==> config.mk <==
export PLATFORM = asap7
export DESIGN_NAME = gf2m_inverter
export DESIGN_NICKNAME = d
export VERILOG_FILES = /design/src/rtl/gf2m_pkg.sv /design/src/rtl/gf2m_div_x.sv /design/src/rtl/gf2m_inverter.sv
export SDC_FILE = /design/constraint.sdc
export NUM_CORES = 2
export LEC_CHECK = 0
export BUFFER_PORTS_ARGS = -buffer_cell BUFx2_ASAP7_75t_R
export CAP_MARGIN = 20
export CORE_MARGIN = 1
export CORE_UTILIZATION = 57
export CORNER = TC
export CTS_BUF_LIST = BUFx4_ASAP7_75t_R BUFx8_ASAP7_75t_R
export CTS_CLUSTER_SIZE = 40
export DETAILED_ROUTE_END_ITERATION = 8
export PLACE_DENSITY = 0.8
export SLEW_MARGIN = 10
export SYNTH_ARGS = -nofsm -noshare
export SYNTH_HDL_FRONTEND = slang
export SYNTH_SLANG_ARGS = --single-unit
==> constraint.sdc <==
# times in ps, capacitances in fF
create_clock -name clk -period 970 [get_ports clk]
set_input_delay 194 -clock clk [delete_from_list [all_inputs] [get_ports clk]]
set_output_delay 194 -clock clk [all_outputs]
set_load 5 [all_outputs]
==> src/rtl/gf2m_pkg.sv <==
// Shared constants and FSM encoding for the GF(2^131) inverter datapath.
package gf2m_pkg;

  localparam int W = 136;
  localparam int M = 131;

  // x^131 + x^13 + x^2 + x + 1
  localparam logic [M:0] F_POLY = ((M+1)'(1) << M) | ((M+1)'(1) << 13) | (M+1)'(7);

  localparam int DEG_W = $clog2(M + 1);

  typedef enum logic [2:0] {
    IDLE,
    SHIFT_U,
    SHIFT_V,
    COMBINE,
    DONE
  } state_t;

endpackage

==> src/rtl/gf2m_div_x.sv <==
// Combinational g -> g/x mod F_POLY: halve directly when even, fold in F_POLY first when odd.
module gf2m_div_x
  import gf2m_pkg::*;
(
  input  logic [M:0] g,
  output logic [M:0] q
);

  assign q = g[0] ? ((g ^ F_POLY) >> 1) : (g >> 1);

endmodule

==> src/rtl/gf2m_inverter.sv <==
// Sequential GF(2^M) inverter (binary extended Euclid) with valid/ready on both sides.
module gf2m_inverter
  import gf2m_pkg::*;
(
  input  logic         clk,
  input  logic         rst_n,
  input  logic         in_valid,
  output logic         in_ready,
  input  logic [W-1:0] a,
  output logic         out_valid,
  input  logic         out_ready,
  output logic [W-1:0] inv,
  output logic         err
);

  state_t       state_q, state_d;
  logic [M:0]   u_q, u_d, v_q, v_d;
  logic [M:0]   g1_q, g1_d, g2_q, g2_d;
  logic [M:0]   g1_half, g2_half;
  logic [M-1:0] res_q, res_d;
  logic         err_q, err_d;
  logic         unused_a_hi;

  function automatic logic [DEG_W-1:0] deg(input logic [M:0] p);
    logic [DEG_W-1:0] d;
    d = '0;
    for (int i = 0; i <= M; i++) begin
      if (p[i]) d = DEG_W'(i);
    end
    return d;
  endfunction

  gf2m_div_x u_div_g1 (.g(g1_q), .q(g1_half));
  gf2m_div_x u_div_g2 (.g(g2_q), .q(g2_half));

  // Invariants: g1*a == u and g2*a == v (mod F_POLY); every step preserves both.
  always_comb begin
    // NOTE: every output of this block is given its hold value first so no path infers a latch.
    state_d = state_q;
    u_d     = u_q;
    v_d     = v_q;
    g1_d    = g1_q;
    g2_d    = g2_q;
    res_d   = res_q;
    err_d   = err_q;

    case (state_q)
      IDLE: begin
        if (in_valid) begin
          u_d  = {1'b0, a[M-1:0]};
          v_d  = F_POLY;
          g1_d = (M+1)'(1);
          g2_d = '0;
          if (a[M-1:0] == '0) begin
            err_d   = 1'b1;
            res_d   = '0;
            state_d = DONE;
          end else begin
            err_d   = 1'b0;
            state_d = SHIFT_U;
          end
        end
      end

      // Next state looks at the bit that becomes the LSB, so no idle check cycle is spent.
      SHIFT_U: begin
        if (!u_q[0]) begin
          u_d     = u_q >> 1;
          g1_d    = g1_half;
          state_d = !u_q[1] ? SHIFT_U : (v_q[0] ? COMBINE : SHIFT_V);
        end else if (!v_q[0]) begin
          v_d     = v_q >> 1;
          g2_d    = g2_half;
          state_d = v_q[1] ? COMBINE : SHIFT_V;
        end else begin
          state_d = COMBINE;
        end
      end

      SHIFT_V: begin
        if (!v_q[0]) begin
          v_d     = v_q >> 1;
          g2_d    = g2_half;
          state_d = v_q[1] ? COMBINE : SHIFT_V;
        end else begin
          state_d = COMBINE;
        end
      end

      COMBINE: begin
        if (u_q == (M+1)'(1) || v_q == (M+1)'(1)) begin
          res_d   = (u_q == (M+1)'(1)) ? g1_q[M-1:0] : g2_q[M-1:0];
          state_d = DONE;
        end else if (deg(u_q) > deg(v_q)) begin
          u_d     = u_q ^ v_q;
          g1_d    = g1_q ^ g2_q;
          state_d = SHIFT_U;
        end else begin
          v_d     = v_q ^ u_q;
          g2_d    = g2_q ^ g1_q;
          state_d = SHIFT_U;
        end
      end

      DONE: begin
        if (out_ready) state_d = IDLE;
      end

      default: state_d = IDLE;
    endcase
  end

  // NOTE: state registers use non-blocking assignments so every flop samples pre-edge values.
  always_ff @(posedge clk or negedge rst_n) begin
    if (!rst_n) begin
      state_q <= IDLE;
      u_q     <= '0;
      v_q     <= '0;
      g1_q    <= '0;
      g2_q    <= '0;
      res_q   <= '0;
      err_q   <= 1'b0;
    end else begin
      state_q <= state_d;
      u_q     <= u_d;
      v_q     <= v_d;
      g1_q    <= g1_d;
      g2_q    <= g2_d;
      res_q   <= res_d;
      err_q   <= err_d;
    end
  end

  assign in_ready    = (state_q == IDLE);
  assign out_valid   = (state_q == DONE);
  assign inv         = {{(W-M){1'b0}}, res_q};
  assign err         = err_q;
  assign unused_a_hi = ^a[W-1:M];

endmodule

==> reports/results.txt <==
critical path fanouts, max: 14
Final Hold Violating Endpoints: 0
die span in x: 36.23 um
IO Pins: 279
clock slew at reported path FFs: 17 ps
worst r2r src: v_q[3]
DRC viols: 0
fin crit share: 109.1%
RR Endpoint: v_q[58]
failing checks: max-slew violations, negative setup slack
CP startpoint kind: flop
Root Driver: BUFx8
ys flop type: DFFASRHQNx1
final hold slack: 67.65 ps
Hold Startpoint: v_q[115]
power density over cell area: 8189 mW/mm^2
wire length per cell: 2.927 um
CP Capture Type: flop
placed wire-length estimate: 11110 um
gr usage total: 15.49%
Crit path required time: 1059 ps
die area: 0.001313 mm^2
TritonCTS clock tree: done
Placer Congestion: 0.6070
average footprint of a synthesized cell: 0.1316 um^2
top post-synthesis cells by count: 763 x INVx1, 663 x DFFASRHQNx1, 569 x BUFx2
R2R cell count: 33
post-synthesis sequential area ratio: 37.63%
largest net degree at the start of global routing: 221
Slew @ Worst Pin: 413.2 ps
Max Freq: 944.9 MHz
number of global-route vias before repair: 48470
design area: 734.5 um^2
Synth async-reset ratio: 100.0%
final setup violating endpoints: 527
nets: 5862
largest family of logic cells by synthesized area: compound AO/OA/AOI/OAI gates
Peak VDD IR: 6537 uV
WL final: 17810 um
RSZ-0062 raised after global routing: yes
slowest CP cell: DFFASRHQNx1
TritonCTS Sinks: 663
drt pass-1 iters: 5
first-pass GRT wire length: 26520 um
Arr. time, crit path: 1147 ps
final setup TNS: -39571 ps
Yosys cell types: 39
num rows: 126
clock latency on the worst-skew pair: 99 ps
clk buf depth: 3
crit path time final: 1058 ps
adder and majority cell fraction of the synthesized area: 0.01965%
worst reg-to-reg setup slack: -88 ps
Initial Utilization: 57.43%
post-synthesis compound-gate area fraction: 35.52%
Worst Setup Path Type: flop to flop
cell taking the most area after synthesis: DFFASRHQNx1
n_diodes: 0
via count: 56850
status: finished with violations
Vias/cell: 9.344
Yosys top cell area share: 37.63%
Final Skew: 8.405 ps
Netlist Area Pre-Place: 667.8 um^2
FILL cells: 5945
GRT Residual Overflow: 0
worst setup margin: -88.35 ps
Pleak: 551.1 nW
hold path endpoint: v_q[115]
placement-stage cell area: 703.5 um^2
YS warnings: 1
Hold Buf Count CTS: 0
Die Height: 36.23 um
H-tree depth: 3
#FFs+latches synth: 663
post-route ant nets: 0
Worst setup startpoint: v_q[3]
CP max stage delay: 61 ps
gate count after technology mapping: 5075
Hold Path Class: flop to flop
XOR/XNOR share of the synthesized area: 3.434%
simple-gate share of the synthesized area: 11.42%
Area Overhead vs Synth: 9.979%
iteration-0 DRC count of the detailed router: 2453
fraction of layout cells with a size suffix above 1: 25.62%
area occupied by registers: 251.3 um^2
main area contributors after synthesis: DFFASRHQNx1 38%, AO32x1 9.7%, AO21x1 6.7%, BUFx2 6.2%, INVx1 5.0%
multi-input combinational cell area: 336.8 um^2
cell with the most instances after synthesis: INVx1
cell mode on critical path: OA211x2
pins over their slew limit: 196
CTS Buf Count: 84
Max Cap Violations: 0
input/output buffers: 268
total core area: 0.001163 mm^2
Rel. slew slack: -29.12%
Hold Path Depth: 1
[registers in the layout (all words and copies together) (netlist names)]
signal,count
g2_q,132
res_q,131
state_q,3
g1_q,132
err,1
u_q,132
v_q,132
[worst max-delay path by stage]
stage / endpoint / slack (ps) / cells after the start
floorplan: g1_q[123] / -35 / 32
global placement: g1_q[6] / -69 / 30
detailed placement: g1_q[61] / -70 / 30
CTS: g1_q[77] / -70 / 31
global route: v_q[58] / -98 / 33
finish: v_q[58] / -88 / 33
[critical path, delay by kind of cell, from the launching register on]
kind	cells	cell delay (ps)
AOI/OAI and AO/OA	27	806
buffers and inverters	4	97
DFF	1	61
and+or+nand+nor	2	68
[kinds of logic (layout without fill, tap and decap cells)]
group                    count (synthesis)  count (layout)
AO/OA/AOI/OAI                         2069            2069
XOR/XNOR                               143             143
adder cells (fa/ha/maj)                  1               1
buffers and inverters                 1383            1410
flip-flops                             663             663
other                                    2             668
AND/OR/NAND/NOR                        814             814
[final cells by class]
type	instances	area share, %
clock inverters	8	0.08337
flip-flops and latches	663	34.22
inverters	763	4.546
clock buffers	124	2.745
well taps	316	1.255
multi-input cells	3027	45.85
tie cells	668	3.978
repair buffers	515	7.321
[timing repair]
item	CTS	global route
resized for setup	17	33
setup endpoints to repair	527	527
setup buffers	3	12
pin swaps	0	6
cloned	0	11
[metrics by stage]
step | power [mW] | utilization (%) | setup slack, ps | cells
finish | 6.015 | 63.16 | -88.35 | 6084
global route | 6.171 | 63.16 | -97.66 | 6084
CTS | 5.799 | 62.44 | -69.64 | 6053
detailed placement | 5.059 | 60.50 | -69.67 | 5918
global placement | 5.018 | 60.50 | -68.90 | 5918
floorplan | 4.703 | - | -34.62 | 5741
[where the power goes]
group | leakage (nW) | switching, mW | internal [mW]
combinational | 423 | 2.17 | 1.95
sequential | 100 | 0.347 | 0.851
clock | 27.8 | 0.300 | 0.398
total | 551 | 2.82 | 3.20
[placed cells by master (no fill, tap or decap), types with 29 or more instances in the layout]
| cell | instances |
|---|---|
| OAI21x1 | 40 |
| NAND2x1 | 228 |
| BUFx6f | 60 |
| NOR2x1 | 139 |
| AOI21x1 | 235 |
| BUFx2 | 268 |
| XNOR2x2 | 129 |
| AND5x1 | 29 |
| OA222x2 | 127 |
| AO21x1 | 505 |
| AND2x2 | 51 |
| TIEHIx1 | 663 |
| OA21x2 | 214 |
| BUFx3 | 136 |
| INVx1 | 762 |
| AND4x1 | 81 |
| OA33x2 | 93 |
| AND3x1 | 85 |
| OR4x1 | 161 |
| OA211x2 | 185 |
| DFFASRHQNx1 | 663 |
| BUFx8 | 105 |
| OAI22x1 | 94 |
| AO32x1 | 553 |
[routing by layer]
| metal | track usage [%] | up-vias | wire (um) |
|---|---|---|---|
| M7 | 0.01267 | - | 2 |
| M6 | 0 | 2 | 9 |
| M5 | 3.437 | 12 | 646 |
| M4 | 4.486 | 578 | 3208 |
| M3 | 31.88 | 6597 | 8802 |
| M2 | 36.11 | 30280 | 5136 |
| M1 | - | 19380 | - |
Power figures use the tool's default switching activity.
